===== src/rtl/mem_bank_group_arbiter.sv =====
// Narrow/wide bank-group arbiter with anti-starvation wide priority and a response-valid delay line.
// Grants: zero latency; response valids lag grants by RespLat. Ungranted requesters hold their request (valid/ready).
module mem_bank_group_arbiter #(
    parameter int NumNarrowPerWide = 4,
    parameter int MaxWideStall     = 8,
    parameter int MaxWideBurst     = 4,
    parameter int RespLat          = 1
) (
    input  logic                        clk_i,
    input  logic                        rst_ni,
    input  logic [NumNarrowPerWide-1:0] narrow_req_i,
    output logic [NumNarrowPerWide-1:0] narrow_gnt_o,
    input  logic                        wide_req_i,
    output logic                        wide_gnt_o,
    output logic [NumNarrowPerWide-1:0] rsp_narrow_valid_o,
    output logic                        rsp_wide_valid_o,
    output logic                        wide_prio_o,
    output logic [7:0]                  stall_cnt_o
);

    localparam int GntW = NumNarrowPerWide + 1;
    localparam logic [7:0] StallMax = 8'(MaxWideStall);
    localparam logic [7:0] BurstMax = 8'(MaxWideBurst);

    typedef enum logic {
        NARROW_PRIO = 1'b0,
        WIDE_PRIO   = 1'b1
    } state_e;

    state_e                      r_state;
    state_e                      w_state_nxt;
    logic [7:0]                  r_stall;
    logic [7:0]                  w_stall_nxt;
    logic [7:0]                  r_burst;
    logic [7:0]                  w_burst_nxt;
    logic [NumNarrowPerWide-1:0] w_narrow_gnt;
    logic                        w_wide_gnt;
    logic [GntW-1:0]             w_gnt_vec;
    logic [GntW-1:0]             w_rsp;

    always_ff @(posedge clk_i) begin
        if (!rst_ni) begin
            r_state <= NARROW_PRIO;
            r_stall <= '0;
            r_burst <= '0;
        end else begin
            r_state <= w_state_nxt;
            r_stall <= w_stall_nxt;
            r_burst <= w_burst_nxt;
        end
    end

    always_comb begin
        w_narrow_gnt = '0;
        w_wide_gnt   = 1'b0;
        w_state_nxt  = r_state;
        w_burst_nxt  = r_burst;
        w_stall_nxt  = r_stall;

        if (r_state == NARROW_PRIO) begin
            w_narrow_gnt = narrow_req_i;
            w_wide_gnt   = wide_req_i && (narrow_req_i == '0);
        end else begin
            w_wide_gnt   = wide_req_i;
        end

        // A wide grant always clears the stall count, even on the cycle it would saturate.
        if (w_wide_gnt) begin
            w_stall_nxt = '0;
        end else if (wide_req_i && (r_stall < StallMax)) begin
            w_stall_nxt = r_stall + 8'd1;
        end

        case (r_state)
            NARROW_PRIO: begin
                if (w_stall_nxt == StallMax) begin
                    w_state_nxt = WIDE_PRIO;
                    w_burst_nxt = '0;
                end
            end
            WIDE_PRIO: begin
                if (w_wide_gnt) begin
                    w_burst_nxt = r_burst + 8'd1;
                end
                if (!wide_req_i || (w_burst_nxt == BurstMax)) begin
                    w_state_nxt = NARROW_PRIO;
                    w_stall_nxt = '0;
                end
            end
            default: w_state_nxt = NARROW_PRIO;
        endcase
    end

    assign w_gnt_vec = {w_wide_gnt, w_narrow_gnt};

    generate
        if (RespLat == 0) begin : g_no_pipe
            assign w_rsp = w_gnt_vec;
        end else begin : g_pipe
            logic [GntW-1:0] r_pipe [RespLat];

            always_ff @(posedge clk_i) begin
                if (!rst_ni) begin
                    for (int i = 0; i < RespLat; i++) begin
                        r_pipe[i] <= '0;
                    end
                end else begin
                    r_pipe[0] <= w_gnt_vec;
                    for (int i = 1; i < RespLat; i++) begin
                        r_pipe[i] <= r_pipe[i-1];
                    end
                end
            end

            assign w_rsp = r_pipe[RespLat-1];
        end
    endgenerate

    assign narrow_gnt_o       = w_narrow_gnt;
    assign wide_gnt_o         = w_wide_gnt;
    assign rsp_narrow_valid_o = w_rsp[NumNarrowPerWide-1:0];
    assign rsp_wide_valid_o   = w_rsp[NumNarrowPerWide];
    assign wide_prio_o        = (r_state == WIDE_PRIO);
    assign stall_cnt_o        = r_stall;

endmodule


===== config.mk =====
export PLATFORM = ihp-sg13g2
export DESIGN_NAME = mem_bank_group_arbiter
export DESIGN_NICKNAME = d
export VERILOG_FILES = /design/src/rtl/mem_bank_group_arbiter.sv
export SDC_FILE = /design/constraint.sdc
export NUM_CORES = 1
export LEC_CHECK = 0
export BUFFER_PORTS_ARGS = -buffer_cell sg13g2_buf_2
export CORE_MARGIN = 20
export CORE_UTILIZATION = 54
export CTS_BUF_LIST = sg13g2_buf_16
export DETAILED_ROUTE_END_ITERATION = 10
export PLACE_DENSITY = 0.85
export SKIP_LAST_GASP = 1
export SLEW_MARGIN = 20
export SYNTH_ARGS = -nofsm -noshare
export SYNTH_HDL_FRONTEND = slang
export SYNTH_SLANG_ARGS = --single-unit

===== constraint.sdc =====
create_clock -name clk_i -period 1.25 [get_ports clk_i]
set_input_delay 0.125 -clock clk_i [delete_from_list [all_inputs] [get_ports clk_i]]
set_output_delay 0.125 -clock clk_i [all_outputs]
set_load 0.05 [all_outputs]

# ---- After elaboration in Yosys (flattened, before gate mapping)
# Memory sizes are Yosys's and may differ from the RTL's.
# Cells that the tools add are included.
dict set report totals {
  ff_bits 17
  latchBits 0
  mem_bits_rw 5
  rom_bits 0
  n_memories 1
}
dict set report classes {
  addsub 2
  n_mul 0
  n_div 0
  order_cmp 1
  eq_ne 3
  shifts 0
  muxes 17
  n_bitwise 1
  reduce_logical 6
}
# memory words width read_ports rd_clocked_by_memory_dff write_ports line
set mem_list {}
lappend mem_list {g_pipe.r_pipe 1 5 1 0 1 100} ;# logic [GntW-1:0] r_pipe [RespLat];
# op n
set op_table {}
lappend op_table {{$mux 8} 7}
lappend op_table {{$add 8x1->8 const B} 2}
lappend op_table {{$pmux 8 s2} 1}
lappend op_table {{$eq 8x3->1 const B} 1}
lappend op_table {{$eq 8x4->1 const B} 1}
lappend op_table {{$lt 8x4->1 const B} 1}
lappend op_table {{$mux 1} 6}
lappend op_table {{$mux 5} 1}
lappend op_table {{$reduce_or 5->1} 1}
lappend op_table {{$logic_not 4->1} 1}
lappend op_table {{$mux 4} 1}
lappend op_table {{$logic_and 1x1->1} 2}
lappend op_table {{$ne 2x1->1 const B} 1}
lappend op_table {{$pmux 1 s2} 1}
lappend op_table {{$logic_not 1->1} 1}
lappend op_table {{$logic_or 1x1->1} 1}
lappend op_table {{$not 1->1} 1}

# ---- Depth between registers and ports, before layout
# Gate-level depths: netlist (run 1).
dict set report depth {
  depth_word 9
  depth_mapped 8
}

# ---- Worst setup path after synthesis (run 1)
# Ideal clock, no wire load.
dict set report synth_path {
  path_kind {flip-flop to flip-flop}
  start {register r_stall[6] (netlist: stall_cnt_o[6])}
  end {register r_burst[1]}
  arrival_ns 1.024
  required_time_ns 1.131
  slack_ns 0.107
  path_stages_with_launch 7
  path_buffers 1
  synth_period_minus_slack_ns 1.143
  path_cell_list {dfrbpq_1 -> or4_1 -> a21o_1 -> o21ai_1 -> buf_1 -> a21oi_1 -> a21o_1}
}
dict set report synth_between {
  elab_chain_len 6
  elab_cells_between_ends 7
  cone_classes {add/sub: 1; order compare: 1; eq/ne: 2; mux: 2; reduce/logical: 1}
}
# element line
set synth_lines {}
lappend synth_lines {{start, declared} 32} ;# logic [7:0] r_stall;
lappend synth_lines {{start signal, assigned} 48} ;# r_stall <= w_stall_nxt;
lappend synth_lines {{$lt 8x4->1} 70} ;# end else if (wide_req_i && (r_stall < StallMax)) begin
lappend synth_lines {{$logic_and 1x1->1} 70}
lappend synth_lines {{$mux 8 (*)} 70}
lappend synth_lines {{$mux 8 (*)} 68} ;# if (w_wide_gnt) begin
lappend synth_lines {{$eq 8x4->1 (*)} 76} ;# if (w_stall_nxt == StallMax) begin
lappend synth_lines {{$ne 2x1->1 (no source line) (*)} -}
lappend synth_lines {{end signal, assigned} 49} ;# r_burst <= w_burst_nxt;
lappend synth_lines {{end, declared} 34} ;# logic [7:0] r_burst;
# Mark *: on every way between the ends. The rest lies on a longest branch, timed or not.
# A chain may end at the register's enable or synchronous reset.

# ---- Final worst setup path (run 1)
dict set report layout_path {
  start {register r_burst[0]}
  end {register r_state (netlist: wide_prio_o)}
}
dict set report layout_between {
  elab_chain_len 7
}
# element line
set layout_lines {}
lappend layout_lines {{$add 8x1->8} 83} ;# w_burst_nxt = r_burst + 8'd1;
lappend layout_lines {{$mux 8 (*)} 82} ;# if (w_wide_gnt) begin
lappend layout_lines {{$mux 8 (*)} 74} ;# case (r_state)
lappend layout_lines {{$eq 8x3->1 (*)} 85} ;# if (!wide_req_i || (w_burst_nxt == BurstMax)) begin
lappend layout_lines {{$logic_or 1x1->1 (*)} 85}
lappend layout_lines {{$mux 1 (*)} 85}
lappend layout_lines {{$pmux 1 s2 (*)} 74}
lappend layout_lines {{end signal, assigned} 47} ;# r_state <= w_state_nxt;
lappend layout_lines {{end, declared} 30} ;# state_e r_state;
# Mark *: on every way between the ends. The rest lies on a longest branch, timed or not. The select of a mux whose other input is x is not followed.

==> results of run 1 <==
==> repair_timing <==
| item | CTS | global route |
|---|---|---|
| setup buffers | 1 | 0 |
| endpoints found under the hold margin | 0 | 0 |
| setup endpoints to repair | 3 | 0 |
| gates resized for setup | 0 | 0 |
==> final cells by class <==
class | instances | area share (%)
inverters | 6 | 1.19
clock buffers | 5 | 8.28
clock inverters | 2 | 0.398
multi-input cells | 94 | 33.4
tie cells | 22 | 5.83
repair buffers | 36 | 11.5
flip-flops and latches | 22 | 39.4
==> routing by layer <==
layer / part of all wire [%] / up-vias / routed length [um]
Metal4: 5.7 / 0 / 233
Metal1: - / 555 / -
Metal2: 52 / 466 / 2160
Metal5: 0 / - / 0
Metal3: 42 / 39 / 1730
==> flip-flops by register name, summed over array words and instances (netlist names) <==
signal         cells
r_burst            8
g_pipe.r_pipe      5
wide_prio_o        1
stall_cnt_o        8
==> cells by family (layout without fill, tap and decap cells) <==
group           Yosys count  count (layout)  synth area share [%]
simple gates             65              65                  28.8
xor+xnor                  3               3                  2.06
buf+inv                  13              49                  5.41
compound gates           26              26                  12.4
other cells               1              22                 0.343
flops                    22              22                  51.0
==> worst max-delay path, cell delays in order, from the launching register on <==
cell             delay, ps
sg13g2_dfrbpq_1        240
sg13g2_and3_1          160
sg13g2_nand4_1         110
sg13g2_buf_1           150
sg13g2_or4_1           200
sg13g2_a22oi_1          90
sg13g2_o21ai_1          70
==> cells in the mapped netlist (2+ instances only) <==
cell type,count
sg13g2_nor2_1,7
sg13g2_nand4_1,2
sg13g2_xor2_1,2
sg13g2_nand2_1,11
sg13g2_nand3_1,7
sg13g2_a21o_1,6
sg13g2_or4_1,2
sg13g2_inv_1,6
sg13g2_buf_1,4
sg13g2_nand2b_1,4
sg13g2_a21oi_1,6
sg13g2_buf_4,2
sg13g2_o21ai_1,12
sg13g2_nor2b_1,8
sg13g2_and3_1,7
sg13g2_nor4_1,4
sg13g2_dfrbpq_1,22
sg13g2_a22oi_1,2
sg13g2_and2_1,11
==> metrics by stage <==
| stage | cell area (sq um) | hold slack (ps) | utilization [%] | total power [mW] | instances |
|---|---|---|---|---|---|
| floorplan | 2270 | 212 | - | 1.05 | 151 |
| global placement | 2490 | 286 | 70.3 | 1.08 | 179 |
| detailed placement | 2490 | 292 | 70.3 | 1.08 | 179 |
| CTS | 2740 | 152 | 77.4 | 1.88 | 187 |
| global route | 2740 | 162 | 77.4 | 1.92 | 187 |
| finish | 2740 | 159 | 77.4 | 1.88 | 187 |
==> power by group <==
group | internal [mW] | switching [mW]
combinational | 0.0307 | 0.0724
sequential | 0.970 | 0.00523
clock | 0.586 | 0.215
total | 1.59 | 0.292
==> worst max path at each step <==
| stage | end | slack, ps | startpoint | cells past startpoint |
|---|---|---|---|---|
| global placement | r_burst[1]$_SDFFE_PN0P_ | 30 | wide_req_i | 6 |
| finish | wide_prio_o$_SDFF_PN0_ | 110 | r_burst[0]$_SDFFE_PN0P_ | 6 |
| floorplan | r_burst[1]$_SDFFE_PN0P_ | 110 | stall_cnt_o[6]$_SDFF_PN0_ | 6 |
| global route | wide_prio_o$_SDFF_PN0_ | 30 | r_burst[0]$_SDFFE_PN0P_ | 6 |
| detailed placement | r_burst[1]$_SDFFE_PN0P_ | -30 | stall_cnt_o[6]$_SDFF_PN0_ | 5 |
| CTS | wide_prio_o$_SDFF_PN0_ | 120 | r_burst[0]$_SDFFE_PN0P_ | 6 |
==> metrics.md, run 1 <==
| Metric | Value |
|---|---|
| Die height | 103 um |
| Die span in x | 103 um |
| Kind of critical path | flop to flop |
| Unrepaired setup endpoints after global routing | no |
| Number of hold-slack violations in the final timing report | 0 |
| Hold Crit Class | input pin to flop |
| Row Count | 15 |
| Capture point of the worst reg-to-reg path | wide_prio_o$_SDFF_PN0_ |
| Footprint of the multi-input gates | 914 sq um |
| Hold path start | narrow_req_i[1] |
| Worst Path Arrival | 1160 ps |
| Sum of net half-perimeters after detailed placement | between 3000 and 4000 um |
| Most common library cell in the layout ignoring fill and taps | sg13g2_buf_2 |
| Clock latency on the worst-skew pair | 130 ps |
| WHS Path Cells | 2 |
| Drt drc | 0 |
| Leakage dissipation | 68.6 nW |
| Final critical path time including I/O delays and setup | 1140 ps |
| Via count | 1060 |
| Setup_tns | 0 ps |
| Clock tree root driver cell | sg13g2_buf_16 |
| Share of layout cells above drive strength 1 | between 15 and 20% |
| Final worst clock skew | 1.32 ps |
| Overall routing resource usage | 5.78% |
| R2R Path Start | r_burst[0]$_SDFFE_PN0P_ |
| Average wire length per cell after detail routing | 22.0 um |
| Setup Slack @ Placement | -27.7 ps |
| Power density over the cells | 686 nW/um^2 |
| H-tree lvl count | 2 |
| Run status | completed |
| Global placer's final weighted congestion | about 0.55 |
| Maximum achievable frequency | 874 MHz |
| Remaining global-route overflow | 0 |
| Setup slack on the worst flop-to-flop path | 110 ps |
| Largest net degree at the start of global routing | 9 |
| Synth warnings | 1 |
| Average instance area after synthesis | around 16 sq um |
| Global-route wire length before repair | 6630 um |
| Metal3 GRT Util | 8.07% |
| Tapcells | 0 |
| Initial core utilization | around three fifths |
| Number of max-slew violations in the final report | 0 |
| Antenna Diode Count | 0 |
| Num Clock Sinks | 22 |
| Cell count after synthesis | between 100 and 150 |
| Initial antenna violation count | 0 |
| Layout area overhead | 29.5% |
| Final worst-path cycle share | 91.5% |
| Slew @ Worst Pin | ~250 ps |
| Register bit count reported by yosys | 22 |
| Setup Viol. Count Final | 0 |
| Slew headroom | 90.1% |
| Crit end category | flop |
| Critical path fanouts, max | 7 |
| Highest-count cells in the layout ignoring fill and taps | sg13g2_buf_2 (26), sg13g2_dfrbpq_1 (22), sg13g2_tiehi (22) |
| Post-Syn Area | 2110 sq um |
| Vias in the first global route | 1028 |
| Fillcell total | 150 |
| Longest Clk Path Bufs | 2 |
| Register area share after synthesis | 51.0% |
| Reported max-cap violation count | 0 |
| Most instantiated flip-flop cell in the synthesis netlist | sg13g2_dfrbpq_1 |
| Number of cells on the worst reg-to-reg path | 6 |
| DR iter-0 viols | 105 |
| Worst VDD drop | 0.00333 V |
| Final antenna-violating net count | 0 |
| Yosys top cell area share | between 50% and 60% |
| Total of buffers placed on input and output ports | 25 |
| Destination of the worst hold path | g_pipe.r_pipe[0][1]$_SDFF_PN0_ |
| Most used routing layer in global routing | Metal2 |
| Ports | 26 |
| Via-to-Cell Ratio | around 5.7 |
| Number of detailed-route iterations in the first pass | 4 |
| Synth area leader | sg13g2_dfrbpq_1 |
| DIE AREA | 10500 sq um |
| Clock tree from TritonCTS | built |
| Startpoint kind of the worst setup timing path | flop |
| Max-fanout violation count | 0 |
| Standard cell core area | 3540 sq um |
| Metal4 Use GR | 0% |
| TritonCTS Buffers | 5 |
| Aggregate routed wire length | 4120 um |
| CTS Hold Bufs | 0 |
| Sequential cell area | 1080 sq um |
| Final-stage net count | between 150 and 200 |
| Data required time at the worst endpoint | between 1000 and 1500 ps |
| Post-CTS clock slew at the launch and capture registers of the worst setup and hold paths | 20 ps |
| Post-synthesis cell type count | 24 |
| Top cells by area in the synthesized netlist | sg13g2_dfrbpq_1 (51%), sg13g2_o21ai_1 (5.2%), sg13g2_and2_1 (4.7%) |
| Metal2 layer usage reported by global route | 16.1% |
| Slack of the critical path | ~110 ps |
Power figures use the tool's default switching activity.
==> run 2: changes to the inputs <==
--- a/config.mk
+++ b/config.mk
@@ -6,11 +6,12 @@
 export NUM_CORES = 1
 export LEC_CHECK = 0
 export BUFFER_PORTS_ARGS = -buffer_cell sg13g2_buf_2
-export CORE_MARGIN = 20
+export CORE_MARGIN = 18
 export CORE_UTILIZATION = 54
 export CTS_BUF_LIST = sg13g2_buf_16
 export DETAILED_ROUTE_END_ITERATION = 10
 export PLACE_DENSITY = 0.85
+export RECOVER_POWER = 50
 export SKIP_LAST_GASP = 1
 export SLEW_MARGIN = 20
 export SYNTH_ARGS = -nofsm -noshare
==> run 2 against run 1 <==
Combinational power is 6% lower. Flip-flop and latch count unchanged. Wire length shrank 2.7%. Critical path type unchanged. Fmax down 0.45%. Utilization is 5.2 points lower. Critical path depth unchanged.
==> metrics.md, run 2 (synthesis results as in run 1) <==
| Metric | Value |
|---|---|
| Run status | completed (unchanged) |
| Number of hold-slack violations in the final timing report | 0 (unchanged) |
| Die span in x | 98.6 um (was 103 um) |
| Footprint of the multi-input gates | 914 sq um (unchanged) |
| Standard cell core area | 3740 sq um (was 3540 sq um) |
| Slew headroom | 87.0% (was 90.1%) |
| Post-Route Hold Slack | 153 ps (was 159 ps) |
| Kind of critical path | flop to flop (unchanged) |
| Setup_tns | 0 ps (unchanged) |
| Critical path fanouts, max | 7 (unchanged) |
| Post-CTS clock slew at the launch and capture registers of the worst setup and hold paths | 20 ps (about the same) |
| Longest Clk Path Bufs | 2 (unchanged) |
| Aggregate routed wire length | 4010 um (was 4120 um) |
| Number of cells in the finished layout apart from fillers | 187 (unchanged) |
| Remaining global-route overflow | 0 (unchanged) |
| Fillcell total | 183 (was 150) |
| Number of detailed-route iterations in the first pass | 4 (unchanged) |
| Global-route wire length before repair | 6380 um (was 6630 um) |
| Startpoint kind of the worst setup timing path | flop (unchanged) |
| Antenna Diode Count | 0 (unchanged) |
| TritonCTS Buffers | 5 (unchanged) |
| Average wire length per cell after detail routing | 21.4 um (was 22.0 um) |
| Vias in the first global route | 1033 (was 1028) |
| Total of buffers placed on input and output ports | 25 (unchanged) |
| Worst VDD drop | 0.00543 V (was 0.00333 V) |
| Highest-count cells in the layout ignoring fill and taps | sg13g2_buf_1 (26), sg13g2_dfrbpq_1 (22), sg13g2_tiehi (22) (was sg13g2_buf_2 (26), sg13g2_dfrbpq_1 (22), sg13g2_tiehi (22)) |
| H-tree lvl count | 2 (unchanged) |
| Final antenna-violating net count | 0 (unchanged) |
| Reported max-cap violation count | 0 (unchanged) |
| Slew @ Worst Pin | 326 ps (was 249 ps) |
| Max-fanout violation count | 0 (unchanged) |
| Tapcells | 0 (unchanged) |
| Number of placed instances, taps included | 178 (was 179) |
| Drt drc | 0 (unchanged) |
| Initial core utilization | 56.4% (was 59.7%) |
| Setup Viol. Count Final | 0 (unchanged) |
| Die height | 98.6 um (was 103 um) |
| Hold Crit Class | input pin to flop (unchanged) |
| Num Clock Sinks | 22 (unchanged) |
| Sum of net half-perimeters after detailed placement | 3030 um (was 3090 um) |
| Worst Path Arrival | 1160 ps (about the same) |
| Final worst clock skew | 1.49 ps (was 1.32 ps) |
| Sequential cell area | 1080 sq um (unchanged) |
| Layout area overhead | 27.8% (was 29.5%) |
| Clock tree from TritonCTS | built (unchanged) |
| Clock latency on the worst-skew pair | 130 ps (about the same) |
| Number of max-slew violations in the final report | 0 (unchanged) |
| Final worst-path cycle share | 92.0% (was 91.5%) |
| Final standard cell utilization of the core | 72.1% (was 77.4%) |
| Share of layout cells above drive strength 1 | 8.56% (was 17.6%) |
| Total power | 1.87 mW (was 1.88 mW) |
| DR iter-0 viols | 102 (was 105) |
| Overall routing resource usage | 6.17% (was 5.78%) |
| Data required time at the worst endpoint | 1260 ps (about the same) |
| Via-to-Cell Ratio | 5.52 (was 5.67) |
| Maximum achievable frequency | 870 MHz (was 874 MHz) |
| DIE AREA | 9720 sq um (was 10500 sq um) |
| CTS Hold Bufs | 0 (unchanged) |
| Power density over the cells | 692 nW/um^2 (was 686 nW/um^2) |
| Global placer's final weighted congestion | 0.451 (was 0.547) |
| Crit end category | flop (unchanged) |
| Leakage dissipation | 80.5 nW (was 68.6 nW) |
| Final critical path time including I/O delays and setup | 1150 ps (was 1140 ps) |
| Initial antenna violation count | 0 (unchanged) |
| Unrepaired setup endpoints after global routing | no (unchanged) |
| Final-stage net count | 194 (unchanged) |
| Most common library cell in the layout ignoring fill and taps | sg13g2_buf_1 (was sg13g2_buf_2) |
| Largest net degree at the start of global routing | 9 (unchanged) |
| Via count | 1032 (was 1060) |
| Ports | 26 (unchanged) |
| Clock tree root driver cell | sg13g2_buf_16 (unchanged) |
| Row Count | 16 (was 15) |
-- run 2: area by class of cell --
class / instances / share of cell area [%]
inverters: 6 / 1.21
multi-input cells: 94 / 33.8
clock buffers: 5 / 8.39
flip-flops and latches: 22 / 39.9
tie cells: 22 / 5.91
clock inverters: 2 / 0.403
repair buffers: 36 / 10.3
-- run 2: metal layers --
| layer | track usage, % | part of all wire (%) | vias up | wire [um] |
|---|---|---|---|---|
| Metal1 | - | - | 553 | - |
| Metal2 | 17.8 | 56 | 447 | 2240 |
| Metal3 | 8.09 | 40 | 32 | 1610 |
| Metal4 | 0.155 | 4.0 | 0 | 161 |
| Metal5 | 0 | 0 | - | 0 |
-- run 2: where the power goes --
group	total [mW]	internal (mW)	switching, mW
Clock	0.797	0.586	0.211
Sequential	0.976	0.970	0.00564
Combinational	0.0970	0.0264	0.0705
Total	1.87	1.58	0.287
-- run 2: per-stage QoR --
stage	area (sq um)	setup WS, ps
after floorplan	2270	107
after detailed placement	2480	-14.9
final	2700	101
after CTS	2710	4.30
after global placement	2480	36.0
after global routing	2700	16.4
-- run 2: path summary, 6_finish.rpt --
check,startpoint,end,slack (ps),depth (start not counted)
worst max register to register,r_burst[1]$_SDFFE_PN0P_,wide_prio_o$_SDFF_PN0_,100,6
worst min-delay path,narrow_req_i[2],g_pipe.r_pipe[0][2]$_SDFF_PN0_,150,2
worst min register to register,stall_cnt_o[6]$_SDFF_PN0_,stall_cnt_o[6]$_SDFF_PN0_,300,1
worst max-delay path,r_burst[1]$_SDFFE_PN0P_,wide_prio_o$_SDFF_PN0_,100,6
-- run 2: timing repair --
| item | in CTS | in global routing |
|---|---|---|
| setup buffers | 0 | 2 |
| endpoints found under the setup margin | 0 | 6 |
| resized for setup | 0 | 0 |
-- run 2: worst max-delay path: stages (launching register included) --
cell             delay, ps
sg13g2_dfrbpq_1        210
sg13g2_and3_1          150
sg13g2_nand4_1         120
sg13g2_buf_1           150
sg13g2_or4_1           210
sg13g2_a22oi_1         100
sg13g2_o21ai_1          90
==> run 3: changes to the inputs <==
--- a/config.mk
+++ b/config.mk
@@ -6,12 +6,12 @@
 export NUM_CORES = 1
 export LEC_CHECK = 0
 export BUFFER_PORTS_ARGS = -buffer_cell sg13g2_buf_2
-export CORE_MARGIN = 18
+export CORE_MARGIN = 22
 export CORE_UTILIZATION = 54
 export CTS_BUF_LIST = sg13g2_buf_16
 export DETAILED_ROUTE_END_ITERATION = 10
+export HOLD_SLACK_MARGIN = 0.03
 export PLACE_DENSITY = 0.85
-export RECOVER_POWER = 50
 export SKIP_LAST_GASP = 1
 export SLEW_MARGIN = 20
 export SYNTH_ARGS = -nofsm -noshare
==> run 3 against run 2 <==
Sequential share of layout area down 0.53 points. Final area grew 1.3%. Flip-flop and latch count is the same. Die area up 17%. Clock power rose by 0.9%. First-iteration DRC count grew 84%. Final cell count is 0.53% higher. Non-clock buffer count is 1 higher. Register-to-register slack better by 30 ps. Via count rose by 2.2%. Critical path type unchanged.
==> metrics.md, run 3 (synthesis results as in run 1) <==
| Metric | Value |
|---|---|
| Run status | completed (unchanged) |
| Sw frac | 15.6% (was 15.3%) |
| Unrepaired setup endpoints after global routing | no (unchanged) |
| Highest-count cells in the layout ignoring fill and taps | sg13g2_buf_2 (26), sg13g2_dfrbpq_1 (22), sg13g2_tiehi (22) (was sg13g2_buf_1 (26), sg13g2_dfrbpq_1 (22), sg13g2_tiehi (22)) |
| Reported max-cap violation count | 0 (unchanged) |
| H-tree lvl count | 2 (unchanged) |
| Footprint of the multi-input gates | 914 sq um (unchanged) |
| Maximum achievable frequency | 893 MHz (was 870 MHz) |
| Drt drc | 0 (unchanged) |
| Critical path fanouts, max | 7 (unchanged) |
| Kind of critical path | flop to flop (unchanged) |
| Aggregate routed wire length | 4230 um (was 4010 um) |
| Number of placed instances, taps included | 178 (unchanged) |
| Antenna Diode Count | 0 (unchanged) |
| Final worst-path cycle share | 89.6% (was 92.0%) |
| Clock tree root driver cell | sg13g2_buf_16 (unchanged) |
| Die span in x | 107 um (was 98.6 um) |
| Setup Viol. Count Final | 0 (unchanged) |
| Power density over the cells | 687 nW/um^2 (was 692 nW/um^2) |
| Remaining global-route overflow | 0 (unchanged) |
| Crit path to | wide_prio_o$_SDFF_PN0_ (unchanged) |
| Largest net degree at the start of global routing | 9 (unchanged) |
| Launching element of the worst setup path | r_burst[1]$_SDFFE_PN0P_ (unchanged) |
| Num Clock Sinks | 22 (unchanged) |
| Total of buffers placed on input and output ports | 25 (unchanged) |
| Crit end category | flop (unchanged) |
| CTS Hold Bufs | 0 (unchanged) |
| Worst VDD drop | 0.0240 V (was 0.00543 V) |
| Fraction of power consumed by combinational cells | 5.4% (was 5.2%) |
| Final critical path time including I/O delays and setup | 1120 ps (was 1150 ps) |
| Most common library cell in the layout ignoring fill and taps | sg13g2_buf_2 (was sg13g2_buf_1) |
| Post-Route Hold Slack | 154 ps (was 153 ps) |
| Tapcells | 0 (unchanged) |
| Number of max-slew violations in the final report | 0 (unchanged) |
| Leakage dissipation | 79.9 nW (was 80.5 nW) |
| Slew headroom | 88.5% (was 87.0%) |
| Internal power | 1.59 mW (was 1.58 mW) |
| Share of power burned in registers | 51.8% (was 52.2%) |
| Clk network pwr share | 42.7% (was 42.6%) |
| Die height | 107 um (was 98.6 um) |
| Number of hold-slack violations in the final timing report | 0 (unchanged) |
| Sequential cell area | 1080 sq um (unchanged) |
| Net load switching power | 0.294 mW (was 0.287 mW) |
| Longest Clk Path Bufs | 2 (unchanged) |
| Row Count | 16 (unchanged) |
| Hold path start | narrow_req_i[3] (was narrow_req_i[2]) |
| Fillcell total | 181 (was 183) |
| Clock tree from TritonCTS | built (unchanged) |
| Resized Gates After CTS | 0 (unchanged) |
| Worst Path Arrival | 1130 ps (was 1160 ps) |
| Slew @ Worst Pin | 287 ps (was 326 ps) |
| Capture point of the worst reg-to-reg path | wide_prio_o$_SDFF_PN0_ (unchanged) |
| Hold Crit Class | input pin to flop (unchanged) |
| Post-CTS clock slew at the launch and capture registers of the worst setup and hold paths | 20 ps (about the same) |
| Initial core utilization | 56.0% (was 56.4%) |
| Setup slack on the worst flop-to-flop path | 130 ps (was 100 ps) |
| Sum of net half-perimeters after detailed placement | 3240 um (was 3030 um) |
| Standard cell core area | 3770 sq um (was 3740 sq um) |
| Initial antenna violation count | 0 (unchanged) |
| Number of cells in the finished layout apart from fillers | 188 (was 187) |
| Share of layout cells above drive strength 1 | 17.0% (was 8.56%) |
| Number of detailed-route iterations in the first pass | 4 (unchanged) |
| Ports | 26 (unchanged) |
| R2R Path Start | r_burst[1]$_SDFFE_PN0P_ (unchanged) |
| Via-to-Cell Ratio | 5.61 (was 5.52) |
| Overall routing resource usage | 5.49% (was 6.17%) |
| Layout area overhead | 29.5% (was 27.8%) |
| Vias in the first global route | 1008 (was 1033) |
| Average wire length per cell after detail routing | 22.5 um (was 21.4 um) |
| Data required time at the worst endpoint | 1260 ps (about the same) |
| Slack of the critical path | 130 ps (was 101 ps) |
| Final antenna-violating net count | 0 (unchanged) |
| Startpoint kind of the worst setup timing path | flop (unchanged) |
| Max-fanout violation count | 0 (unchanged) |
| Via count | 1055 (was 1032) |
| Number of cells on the worst reg-to-reg path | 6 (unchanged) |
| Final-stage net count | 195 (was 194) |
| DR iter-0 viols | 188 (was 102) |
| Total setup buffers inserted after CTS | 3 (was 0) |
| Setup Slack @ Placement | -34.9 ps (was -14.9 ps) |
| DIE AREA | 11400 sq um (was 9720 sq um) |
| Setup_tns | 0 ps (unchanged) |
| TritonCTS Buffers | 5 (unchanged) |
| Clock latency on the worst-skew pair | 130 ps (about the same) |
| Final worst clock skew | 1.17 ps (was 1.49 ps) |
| Global-route wire length before repair | 6500 um (was 6380 um) |
| Global placer's final weighted congestion | 0.537 (was 0.451) |
-- run 3: changes by cell type in the layout (fill, tap and decap cells not counted), sizes merged --
cell	before	now
buf	41	42
-- run 3: worst min path at each step --
stage,end,slack (ps),depth (start not counted)
CTS,g_pipe.r_pipe[0][3]$_SDFF_PN0_,150,2
finish,g_pipe.r_pipe[0][3]$_SDFF_PN0_,150,2
global route,g_pipe.r_pipe[0][2]$_SDFF_PN0_,150,2
global placement,stall_cnt_o[5]$_SDFF_PN0_,280,1
floorplan,g_pipe.r_pipe[0][0]$_SDFF_PN0_,210,1
detailed placement,g_pipe.r_pipe[0][3]$_SDFF_PN0_,290,2
-- run 3: worst max-delay path: stages (launching register included) --
cell	delay, ps
sg13g2_dfrbpq_1	220
sg13g2_and3_1	160
sg13g2_nand4_1	110
sg13g2_buf_1	150
sg13g2_or4_1	200
sg13g2_a22oi_1	90
sg13g2_o21ai_1	80
-- run 3: metrics by stage --
step / total power [mW] / utilization, % / instance area, sq um
floorplan: 1.05 / - / 2270
global placement: 1.08 / 65.6 / 2480
detailed placement: 1.08 / 65.6 / 2480
CTS: 1.89 / 72.5 / 2740
global route: 1.93 / 72.5 / 2740
finish: 1.88 / 72.5 / 2740
-- run 3: cell type report --
type	count	share of cell area, %
tie cells	22	5.83
inverters	6	1.19
flip-flops and latches	22	39.4
clock buffers	5	8.28
multi-input cells	94	33.4
repair buffers	37	11.5
clock inverters	2	0.398
-- run 3: metal layers --
layer   global-route usage (%)  vias up  wire length, um
Metal5                       0        -                2
Metal1                       -      557                -
Metal4                   0.223        2              260
Metal2                    16.6      457             2360
Metal3                    6.62       39             1600
-- run 3: power by group through the flow --
| stage | Clock, mW | Sequential [mW] | Combinational [mW] |
|---|---|---|---|
| 2_1_floorplan | 0 | 1.00 | 0.0459 |
| 3_3_place_gp | 0 | 0.981 | 0.0979 |
| 3_5_place_dp | 0 | 0.982 | 0.101 |
| 4_1_cts | 0.816 | 0.975 | 0.101 |
| 5_1_grt | 0.844 | 0.976 | 0.109 |
| 6_report | 0.804 | 0.975 | 0.102 |
